### config.mk
export PLATFORM = ihp-sg13g2
export DESIGN_NAME = alu_seq
export DESIGN_NICKNAME = d
export VERILOG_FILES = /design/src/rtl/alu_seq.sv
export SDC_FILE = /design/constraint.sdc
export NUM_CORES = 1
export LEC_CHECK = 0
export ABC_AREA = 1
export BUFFER_PORTS_ARGS = -buffer_cell sg13g2_buf_1
export CAP_MARGIN = 20
export CORE_MARGIN = 24
export CORE_UTILIZATION = 40
export CTS_CLUSTER_DIAMETER = 50
export DETAILED_ROUTE_END_ITERATION = 8
export PLACE_DENSITY = 0.57
export RECOVER_POWER = 100
export SYNTH_ARGS = -nofsm -noshare
export SYNTH_HDL_FRONTEND = slang
export SYNTH_SLANG_ARGS = --single-unit
### constraint.sdc
create_clock -name clock -period 2.1 [get_ports clock]
set_clock_uncertainty 0.2 [all_clocks]
set_input_delay 0.105 -clock clock [delete_from_list [all_inputs] [get_ports clock]]
set_output_delay 0.105 -clock clock [all_outputs]
set_load 0.03 [all_outputs]
### src/rtl/alu_seq.sv
// Multi-function ALU with A/G registers, status flags and a shift-add multiplier.
// Single-cycle ops write G one edge after start; multiply writes G WIDTH+1 edges after start.
module alu_seq #(
    parameter int WIDTH = 16,
    parameter int SHW   = $clog2(WIDTH)
) (
    input  logic             clock,
    input  logic             resetn,
    input  logic             ain,
    input  logic             start,
    input  logic [2:0]       op,
    input  logic [WIDTH-1:0] buswires,
    output logic [WIDTH-1:0] aluout,
    output logic [3:0]       flags,
    output logic             busy,
    output logic             done
);

    typedef enum logic {IDLE, MUL} state_t;

    localparam logic [SHW-1:0] LAST_STEP = SHW'(WIDTH - 1);

    state_t           state, state_next;
    logic [WIDTH-1:0] a_reg;
    logic [WIDTH-1:0] g_reg;
    logic [3:0]       flags_reg;
    logic             done_reg;
    logic [WIDTH-1:0] mcand, mplier, acc;
    logic [SHW-1:0]   cnt;

    logic [WIDTH:0]   sum, diff, shl_ext, shr_ext;
    logic [SHW-1:0]   shamt;
    logic [WIDTH-1:0] alu_res, acc_step, res_val;
    logic             alu_c, alu_v, res_c, res_v;
    logic             write_res, mul_go;

    assign shamt    = buswires[SHW-1:0];
    assign acc_step = mplier[0] ? (acc + mcand) : acc;

    always_comb begin
        sum     = {1'b0, a_reg} + {1'b0, buswires};
        diff    = {1'b0, a_reg} - {1'b0, buswires};
        // Extended by one bit so the last bit shifted out lands in the spare position.
        shl_ext = {1'b0, a_reg} << shamt;
        shr_ext = {a_reg, 1'b0} >> shamt;
        alu_res = '0;
        alu_c   = 1'b0;
        alu_v   = 1'b0;
        case (op)
            3'b000: begin
                alu_res = sum[WIDTH-1:0];
                alu_c   = sum[WIDTH];
                alu_v   = (a_reg[WIDTH-1] == buswires[WIDTH-1]) &&
                          (sum[WIDTH-1] != a_reg[WIDTH-1]);
            end
            3'b001: begin
                alu_res = diff[WIDTH-1:0];
                alu_c   = diff[WIDTH];
                alu_v   = (a_reg[WIDTH-1] != buswires[WIDTH-1]) &&
                          (diff[WIDTH-1] != a_reg[WIDTH-1]);
            end
            3'b010: alu_res = a_reg & buswires;
            3'b011: alu_res = a_reg | buswires;
            3'b100: alu_res = a_reg ^ buswires;
            3'b101: begin
                alu_res = shl_ext[WIDTH-1:0];
                alu_c   = shl_ext[WIDTH];
            end
            3'b110: begin
                alu_res = shr_ext[WIDTH:1];
                alu_c   = shr_ext[0];
            end
            default: alu_res = '0;
        endcase
    end

    always_comb begin
        state_next = state;
        write_res  = 1'b0;
        mul_go     = 1'b0;
        res_val    = alu_res;
        res_c      = alu_c;
        res_v      = alu_v;
        case (state)
            IDLE: begin
                if (start) begin
                    if (op == 3'b111) begin
                        mul_go     = 1'b1;
                        state_next = MUL;
                    end else begin
                        write_res = 1'b1;
                    end
                end
            end
            MUL: begin
                // The final step's sum goes straight into G.
                if (cnt == LAST_STEP) begin
                    write_res  = 1'b1;
                    res_val    = acc_step;
                    res_c      = 1'b0;
                    res_v      = 1'b0;
                    state_next = IDLE;
                end
            end
            default: state_next = IDLE;
        endcase
    end

    always_ff @(posedge clock or negedge resetn) begin
        if (!resetn) begin
            state     <= IDLE;
            a_reg     <= '0;
            g_reg     <= '0;
            flags_reg <= '0;
            done_reg  <= 1'b0;
            mcand     <= '0;
            mplier    <= '0;
            acc       <= '0;
            cnt       <= '0;
        end else begin
            state    <= state_next;
            done_reg <= write_res;
            if (ain) begin
                a_reg <= buswires;
            end
            if (mul_go) begin
                mcand  <= a_reg;
                mplier <= buswires;
                acc    <= '0;
                cnt    <= '0;
            end else if (state == MUL) begin
                acc    <= acc_step;
                mcand  <= mcand << 1;
                mplier <= mplier >> 1;
                cnt    <= cnt + 1'b1;
            end
            if (write_res) begin
                g_reg     <= res_val;
                flags_reg <= {res_val[WIDTH-1], (res_val == '0), res_c, res_v};
            end
        end
    end

    assign aluout = g_reg;
    assign flags  = flags_reg;
    assign busy   = (state == MUL);
    assign done   = done_reg;

endmodule

==> results.md, run 1 <==
- Nets: 1,641
- Clock Tree Buf Depth: 2
- Die ar.: 0.0536 mm2
- Biggest area consumer among synthesized cells: dfrbpq_1
- Reg2reg path depth: 27
- Max-fanout violation count: 1
- 1st-pass router iterations: 4
- Worst R2R Setup Slack: -0.39 ns
- Vias in the first global route: 9,194
- Hold Crit Endpoint: a_reg[3]
- Htree depth: 4
- CP endpoint kind: flop
- Max_slew headroom: 80.3%
- P&R area growth vs syn: 33.3%
- Vias: 9,384
- Kind of critical path: reg2reg
- Psw: 2.61 mW
- Die Y-Extent: 232 um
- Hold depth: 5
- Worst r2r src: a_reg[0]
- Row count: 47
- Hold Vio Cnt, Final: 0
- Slew @ Worst Pin: 0.493 ns
- Ys Warns: 1
- First-pass GRT wire length: 60,800 um
- CTS Buf Count: 17
- HP Class: in2reg
- Worst setup SP type: flop
- Vias per cell: 5.78
- Comb power frac: 36.9%
- Worst VDD drop: 9.81 mV
- Port bufs: 44
- Final Slew Violations: 0
- Syn_area_per_cell: 11.5 um2
- Most common cell after layout, fill and taps aside: buf_1
- Clock share of power: 21.4%
- Post-DRT Antenna Nets: 0
- Sequential fraction of the synthesis area: 32.4%
- Global Route Usage Sum: 9.74%
- Sequential power share: 41.7%
- Dominant cells by area after synthesis: dfrbpq_1 32%, nand2_1 13%, o21ai_1 9.0%
- Area share of the largest cell type after synthesis: 32.4%
- Root Buffer: buf_8
- Pin count of the biggest net entering global routing: 17
- Syn Std Cell Area: 0.0135 mm2
- Status: complete, but fails checks
- Ratio of cells with drive above 1 in the final layout: 11.5%
- Clock Sinks: 89
- Unrepaired setup endpoints after global routing: yes
- Switching share of power: 32.7%
- Number of DRC markers in iteration 0: 610
- Initial antenna violation count: 0
- Hold slack: 0.0501 ns
- Min setup slack post-route: -0.394 ns
- DR WL/cell: 24.6 um
- Hold_sp: buswires[3]
- Post-Route Utilization: 55.1%
- CTS tree: built
- GP Congestion: 0.544
- Leak: 996 nW
- Most frequent cells in the layout: 436 x buf_1, 206 x nand2_1, 155 x inv_1
- Skew-Pair Late Insertion Delay: 0.31 ns
- Internal cell power: 5.36 mW
- HPWL after detailed placement: 32,800 um
- Fmax: 0.401 GHz
- Syn_nets: 1,190
- Num tapcells: 0
- Clk pin slew, worst setup/hold paths: 0.03 ns
- Part of the cycle the worst path needs: 119%
- Crit-path max FO: 2
- Setup violations, final: 14
- Remaining DRCs: 0
- Crit path required time: 2.09 ns
- Power per cell area: 444 mW/mm2
- Io pins: 45
- Mapped Cells: 1,167
- Starting Density: 41.4%
- Capture point of the worst reg-to-reg path: flags[2]
- Data arrival, critical path: 2.49 ns
- Total grt overflow: 0
- Final WL: 39,900 um
- Maxcap violations: 0
- Die span in x: 232 um
- Failing checks: fanout limit, setup timing
- Unique masters post-synth: 31
- FF+latch count, synth: 89
- Min Tclk post-route: 2.49 ns
- Core area: 0.0326 mm2
- Inserted Diodes: 0
[worst max-delay path by stage]
stage           startpoint          to  cells past startpoint
4_1_cts           a_reg[1]    flags[2]                     26
2_1_floorplan     a_reg[1]  aluout[15]                     32
3_5_place_dp   buswires[1]    flags[2]                     24
3_3_place_gp         op[0]    flags[2]                     22
5_1_grt           a_reg[0]    flags[2]                     27
6_report          a_reg[0]    flags[2]                     27
[per-layer routing]
layer   routed length (um)  GRT usage, %  up-vias
Metal5                  53             0        -
Metal4                2760         0.651        6
Metal3               17300          15.3      353
Metal2               19700          23.9     4214
Metal1                   -             -     4811
[power groups by stage]
stage / registers [mW] / clock network [mW] / logic (mW)
after floorplan: 3.45 / 0 / 1.52
after global placement: 3.33 / 0 / 2.68
after detailed placement: 3.33 / 0 / 2.72
after CTS: 3.32 / 1.73 / 2.87
after global routing: 3.37 / 1.80 / 3.27
final: 3.32 / 1.70 / 2.94
[area by class of cell]
class	count	area (um2)
Clock buffer	17	749
Sequential cell	89	4380
Multi-Input combinational cell	853	7880
Fill cell	2007	14600
Clock inverter	7	38.1
Inverter	152	838
Timing Repair Buffer	505	4080
[logic make-up (layout without fill, tap and decap cells)]
group,after synthesis,in the layout,share of synthesized area [%]
AO/OA/AOI/OAI,282,282,20.2
buffers and inverters,225,681,11.0
multiplexers,11,11,1.48
AND/OR/NAND/NOR,546,546,33.5
flip-flops,89,89,32.4
XOR/XNOR,14,14,1.51
[through the flow]
step	cell area (um2)	setup TNS, ns	cells	worst slack [ns]	power (mW)
floorplan	13500	-0.0575	1167	-0.0329	4.97
finish	18000	-3.53	1623	-0.394	7.97
global route	18000	-6.47	1623	-0.544	8.45
global placement	16200	-2.31	1526	-0.509	6.01
CTS	17700	-2.56	1614	-0.287	7.91
detailed placement	16200	-2.78	1526	-0.472	6.05
[cells in the mapped netlist]
library cell	count
nor2_2	4
buf_2	9
dfrbpq_1	89
a22oi_1	46
nand2_1	238
or2_1	2
xnor2_1	9
a21o_1	4
nand2b_2	3
and3_1	2
buf_16	1
xor2_1	5
nand2_2	37
nor2_1	100
inv_1	152
nand2b_1	23
buf_8	4
nor4_1	5
a21oi_2	1
a21oi_1	85
nor3_1	12
nor3_2	2
and2_1	3
buf_1	59
mux2_1	11
nand3b_1	8
nand4_1	11
a221oi_1	12
o21ai_1	134
nor2b_1	11
nand3_1	85
[worst max-delay path, cell delays in order, from the launching register on]
cell	delay (ns)
dfrbpq_2	0.20
buf_2	0.08
nand2_2	0.04
o21ai_1	0.15
nand2_2	0.10
nand2_2	0.07
nand2_2	0.06
nand3_1	0.06
nand3_1	0.11
nand3_1	0.08
nand3_1	0.11
buf_1	0.10
nand2_2	0.04
nand2_2	0.06
nand2b_2	0.05
nand3_1	0.11
nand2b_2	0.05
nand3_1	0.10
buf_1	0.11
nand2_2	0.04
nand3_1	0.07
nand3_1	0.07
nand2b_2	0.06
nor2_2	0.07
nor2_2	0.05
nor2_2	0.06
nand2_2	0.06
nand2_2	0.03
[timing repair]
action,4_1_cts,5_1_grt
endpoints found under the hold margin,27,0
endpoints found under the setup margin,13,20
gates resized for setup,41,46
pin swaps,18,32
hold buffers,17,0
setup buffers,51,26
gates cloned,0,0
Power figures use the tool's default switching activity.
==> run 2, diff against run 1 <==
--- a/constraint.sdc
+++ b/constraint.sdc
@@ -4,2 +4,2 @@
 set_output_delay 0.105 -clock clock [all_outputs]
-set_load 0.03 [all_outputs]
+set_load 0.01 [all_outputs]
==> run 2 against run 1 <==
Effect of this change:
- the flow still finishes with violations (fanout limit, setup timing)
- largest cell class unchanged
- die area unchanged
- sequential power hardly changed
- count of clock-buffer cells in the layout unchanged
- via count fell by 2.0%
- highest routed layer unchanged
- power decreased by 2.9%
- design area down 1.5%
- register-to-register slack improved by 0.06 ns
- critical endpoint is now aluout[15]
==> results.md, run 2 (synthesis gave the netlist of run 1 again) <==
- Delay-heaviest family, CP: simple AND/OR/NAND/NOR gates
- Worst setup SP type: flop
- Max-fanout violation count: 1
- Ratio of cells with drive above 1 in the final layout: 9.87%
- Io pins: 45
- Worst r2r src: a_reg[0]
- Initial antenna violation count: 0
- Fmax: 0.410 GHz
- Setup violations, final: 12
- Part of the cycle the worst path needs: 116%
- DP Cell Count: 1,530
- Dpl ws: -0.484 ns
- Root Buffer: buf_8
- First-pass GRT wire length: 61,000 um
- Crit path required time: 2.10 ns
- Clock Tree Buf Depth: 2
- Min setup slack post-route: -0.338 ns
- Core area: 0.0326 mm2
- Worst VDD drop: 20.0 mV
- CP endpoint kind: flop
- Clk pin slew, worst setup/hold paths: 0.03 ns
- Vias in the first global route: 9,152
- Num tapcells: 0
- Critical path depth in cells: 25
- Most common cell after layout, fill and taps aside: buf_1
- Min Tclk post-route: 2.44 ns
- Hold depth: 6
- GP Congestion: 0.537
- Starting Density: 41.4%
- Status: complete, but fails checks
- Clock Sinks: 89
- Most frequent cells in the layout: 423 x buf_1, 215 x nand2_1, 155 x inv_1
- 1st-pass router iterations: 4
- Vias per cell: 5.75
- Reg2reg path depth: 25
- Number of DRC markers in iteration 0: 498
- Global Route Usage Sum: 9.83%
- CTS Buf Count: 17
- Unrepaired setup endpoints after global routing: yes
- Htree depth: 4
- Slowest cell delay on critical path: 0.19 ns
- Total grt overflow: 0
- Failing checks: fanout limit, setup timing
- Die span in x: 232 um
- DR WL/cell: 24.7 um
- Critical path buffers and inverters: 1
- CTS tree: built
- Row count: 47
- Die ar.: 0.0536 mm2
- Post-Layout Cell Count: 1,601
- Power per cell area: 437 mW/mm2
- HPWL after detailed placement: 32,700 um
- Die Y-Extent: 232 um
- Max_slew headroom: 82.2%
- Hold_sp: start
- Final Slew Violations: 0
- Inserted Diodes: 0
- HP Class: in2reg
- Post-DRT Antenna Nets: 0
- Vias: 9,198
- Data arrival, critical path: 2.44 ns
- Slew @ Worst Pin: 0.447 ns
- P&R area growth vs syn: 31.3%
- Kind of critical path: reg2reg
- Crit-path max FO: 5
- Remaining DRCs: 0
- Skew-Pair Late Insertion Delay: 0.31 ns
- Most used cell, CP: nand2_2
- Final WL: 39,500 um
- Hold Vio Cnt, Final: 0
- Port bufs: 44
- CP max-delay cell: dfrbpq_2
- CP startpoint: a_reg[0]
- Nets: 1,619
- Leak: 1010 nW
- Maxcap violations: 0
- Pin count of the biggest net entering global routing: 17
run 2: repair_timing:
item | CTS | global route
setup buffers | 32 | 10
resized for setup | 35 | 22
hold buffers | 18 | 0
endpoints found under the setup margin | 13 | 18
endpoints found under the hold margin | 27 | 0
pin swaps | 30 | 19
run 2: worst register-to-register path: stages, from the launching register on:
cell	delay, ns
dfrbpq_2	0.19
buf_2	0.08
nand2_2	0.04
o21ai_1	0.14
nand2_2	0.11
nand2_2	0.06
nand2_2	0.05
nand3_1	0.06
nand3_1	0.13
nand3_1	0.08
nand3_1	0.14
nand3_1	0.10
nand3_1	0.11
nand2_2	0.06
nand2_2	0.05
nand2_2	0.04
nand3_1	0.08
nand2_1	0.05
o21ai_1	0.13
nor2_2	0.09
nor2_2	0.04
nand2_2	0.04
nand2_2	0.05
nand2_2	0.05
nand3_1	0.10
nand2_2	0.04
run 2: stage by stage:
step                      power [mW]  hold slack, ns  area (um2)  util [%]  TNS, ns
after floorplan                 4.84        0.000567       13500         -  -0.0570
after global placement          5.86          0.0836       16200      49.7    -2.56
after detailed placement        5.91          0.0896       16200      49.7    -3.12
after CTS                       7.73          0.0341       17700      54.2    -2.08
after global routing            8.23          0.0323       17700      54.3    -5.42
final                           7.74          0.0358       17700      54.3    -2.53
run 2: path summary, 6_finish.rpt:
path	end	slack (ns)
min	flags[0]	0.04
max reg2reg	aluout[15]	-0.34
min reg2reg	flags[2]	0.10
min in group asynchronous	a_reg[4]	0.30
max	aluout[15]	-0.34
max in group asynchronous	mcand[7]	0.87
run 2: cell type report:
class / instances / area [um2]
Fill cell: 2014 / 14900
Clock inverter: 7 / 38.1
Inverter: 152 / 835
Clock buffer: 17 / 749
Multi-Input combinational cell: 853 / 7830
Sequential cell: 89 / 4370
Timing Repair Buffer: 483 / 3870
run 2: power breakdown:
| part | internal (mW) | total (mW) | switching (mW) |
|---|---|---|---|
| logic | 1.06 | 2.71 | 1.65 |
| clock network | 1.15 | 1.71 | 0.560 |
| registers | 3.09 | 3.32 | 0.229 |
run 2: metal layers:
layer / vias up / wire, um / track usage [%]
Metal5: - / 77 / 0
Metal4: 7 / 2510 / 0.386
Metal3: 356 / 17400 / 15.6
Metal2: 4060 / 19500 / 24.2
Metal1: 4775 / - / -
==> run 3, diff against run 2 <==
- PLACE_DENSITY: 0.57 -> unset
==> run 3 against run 2 <==
Effect of this change:
- the flow still finishes with violations (fanout limit, setup timing)
- hold slack got worse by 0.00056 ns
- wire length fell by 1.8%
- clock power barely moved
- non-clock buffer count rose by 25
- via count rose by 2.7%
- combinational power rose by 6%
- count of clock-buffer cells in the layout did not move
- power rose by 2.1%
- global-route usage fell by 0.23 points
- highest routed layer unchanged
==> results.md, run 3 (synthesis gave the netlist of run 1 again) <==
- Row count: 47
- Setup TNS Final: -2.53 ns
- Data arrival, critical path: 2.49 ns
- Wl on Metal2: 19,100 um
- Final WL: 38,800 um
- Fmax: 0.398 GHz
- Most frequent cells in the layout: 447 x buf_1, 201 x nand2_1, 153 x inv_1
- Hold_sp: buswires[3]
- Unrepaired setup endpoints after global routing: yes
- GP Congestion: 0.516
- Metal3 routed WL: 16,500 um
- CP endpoint kind: flop
- First-pass GRT wire length: 60,300 um
- Worst setup SP type: flop
- Total grt overflow: 0
- Max_slew headroom: 83.8%
- 1st-pass router iterations: 5
- Initial antenna violation count: 0
- Clock Sinks: 89
- Power per cell area: 438 mW/mm2
- Post-Route Utilization: 55.4%
- Clock Tree Buf Depth: 2
- Leak: 1000 nW
- Io pins: 45
- Number of DRC markers in iteration 0: 654
- Post-DRT Antenna Nets: 0
- Routed length on Metal4: 3160 um
- Final Slew Violations: 0
- Global Route Usage Sum: 9.59%
- Most common cell after layout, fill and taps aside: buf_1
- Nets: 1,644
- Die Y-Extent: 232 um
- Min Tclk post-route: 2.51 ns
- HP Class: in2reg
- P&R area growth vs syn: 33.8%
- Skew-Pair Late Insertion Delay: 0.31 ns
- Slew @ Worst Pin: 0.406 ns
- HPWL after detailed placement: 31,300 um
- Crit path required time: 2.08 ns
- Inserted Diodes: 0
- Crit-path max FO: 5
- Pin count of the biggest net entering global routing: 17
- Worst r2r src: a_reg[1]
- Hold Vio Cnt, Final: 0
- Core area: 0.0326 mm2
- Max-fanout violation count: 1
- Port bufs: 44
- Clk pin slew, worst setup/hold paths: 0.03 ns
- Worst VDD drop: 11.7 mV
- Vias per cell: 5.81
- Failing checks: fanout limit, setup timing
- Vias in the first global route: 9,147
- CTS tree: built
- Die span in x: 232 um
- Starting Density: 41.4%
- Num tapcells: 0
- Htree depth: 4
- Kind of critical path: reg2reg
- Status: complete, but fails checks
- Setup violations, final: 14
- Uppermost layer routed: Metal5
- Maxcap violations: 0
- Part of the cycle the worst path needs: 120%
- CP startpoint: a_reg[1]
- Ratio of cells with drive above 1 in the final layout: 11.6%
- Min setup slack post-route: -0.411 ns
- DR WL/cell: 23.9 um
- Vias: 9,445
- Root Buffer: buf_8
- CTS Buf Count: 17
- Die ar.: 0.0536 mm2
- Remaining DRCs: 0
run 3: changes by cell type in the layout (fill, tap and decap cells not counted), sizes merged:
cell / before / now
buf: 482 / 506
dlygate4sd3: 18 / 19
run 3: per-layer routing:
| layer | up-vias | track usage, % |
|---|---|---|
| Metal4 | 6 | 0.418 |
| Metal1 | 4812 | - |
| Metal5 | - | 0 |
| Metal3 | 449 | 14.8 |
| Metal2 | 4178 | 24.2 |
run 3: where the power goes:
group | internal [mW] | total (mW) | switching, mW
clock | 1.15 | 1.72 | 0.565
sequential | 3.10 | 3.33 | 0.230
combinational | 1.14 | 2.86 | 1.72
total | 5.39 | 7.90 | 2.51
run 3: repair_timing:
| item | CTS | global route |
|---|---|---|
| gates cloned | 0 | 0 |
| setup buffers | 68 | 28 |
| endpoints found under the hold margin | 33 | 0 |
| endpoints found under the setup margin | 12 | 21 |
| gates resized for setup | 49 | 46 |
| hold buffers | 19 | 0 |
| pin swaps | 42 | 43 |
run 3: layout make-up:
cell class / count / area [um2]
Clock buffer: 17 / 749
Clock inverter: 7 / 38.1
Inverter: 152 / 838
Multi-Input combinational cell: 853 / 7920
Sequential cell: 89 / 4370
Timing Repair Buffer: 508 / 4110
Fill cell: 1934 / 14500
run 3: path summary, 6_finish.rpt:
check / endpoint / slack (ns) / cells past startpoint
worst max-delay path: flags[2] / -0.41 / 21
worst min-delay path: mplier[3] / 0.04 / 4
worst max register to register: flags[2] / -0.41 / 21
worst min register to register: mplier[15] / 0.10 / 2
max in group asynchronous: mcand[13] / 0.75 / 5
min in group asynchronous: cnt[1] / 0.42 / 3
run 3: metrics by stage:
step	cell area, um2	hold slack (ns)	setup WS [ns]	power (mW)	std cells
floorplan	13500	0.000567	-0.0329	4.84	1167
global placement	16200	0.0830	-0.393	5.83	1520
detailed placement	16200	0.0885	-0.399	5.89	1520
CTS	17900	0.0157	-0.243	7.82	1630
global route	18000	0.0161	-0.519	8.38	1626
finish	18000	0.0352	-0.411	7.90	1626
run 3: worst max-delay path: stages, from the launching register on:
cell and delay, ns:
dfrbpq_2 0.21, xnor2_1 0.16, buf_1 0.12, xor2_1 0.07, a221oi_1 0.25, nand3_1 0.17, o21ai_1 0.15, buf_1 0.11
nand3_1 0.10, nor2b_1 0.09, nand2_1 0.09, nor2_2 0.07, nand2_2 0.06, nor2_2 0.06, nand2_2 0.05, a21oi_2 0.06
nand3_1 0.09, nor2_2 0.09, nand2_2 0.06, nor2_2 0.06, nand2_2 0.05, nand2_2 0.03
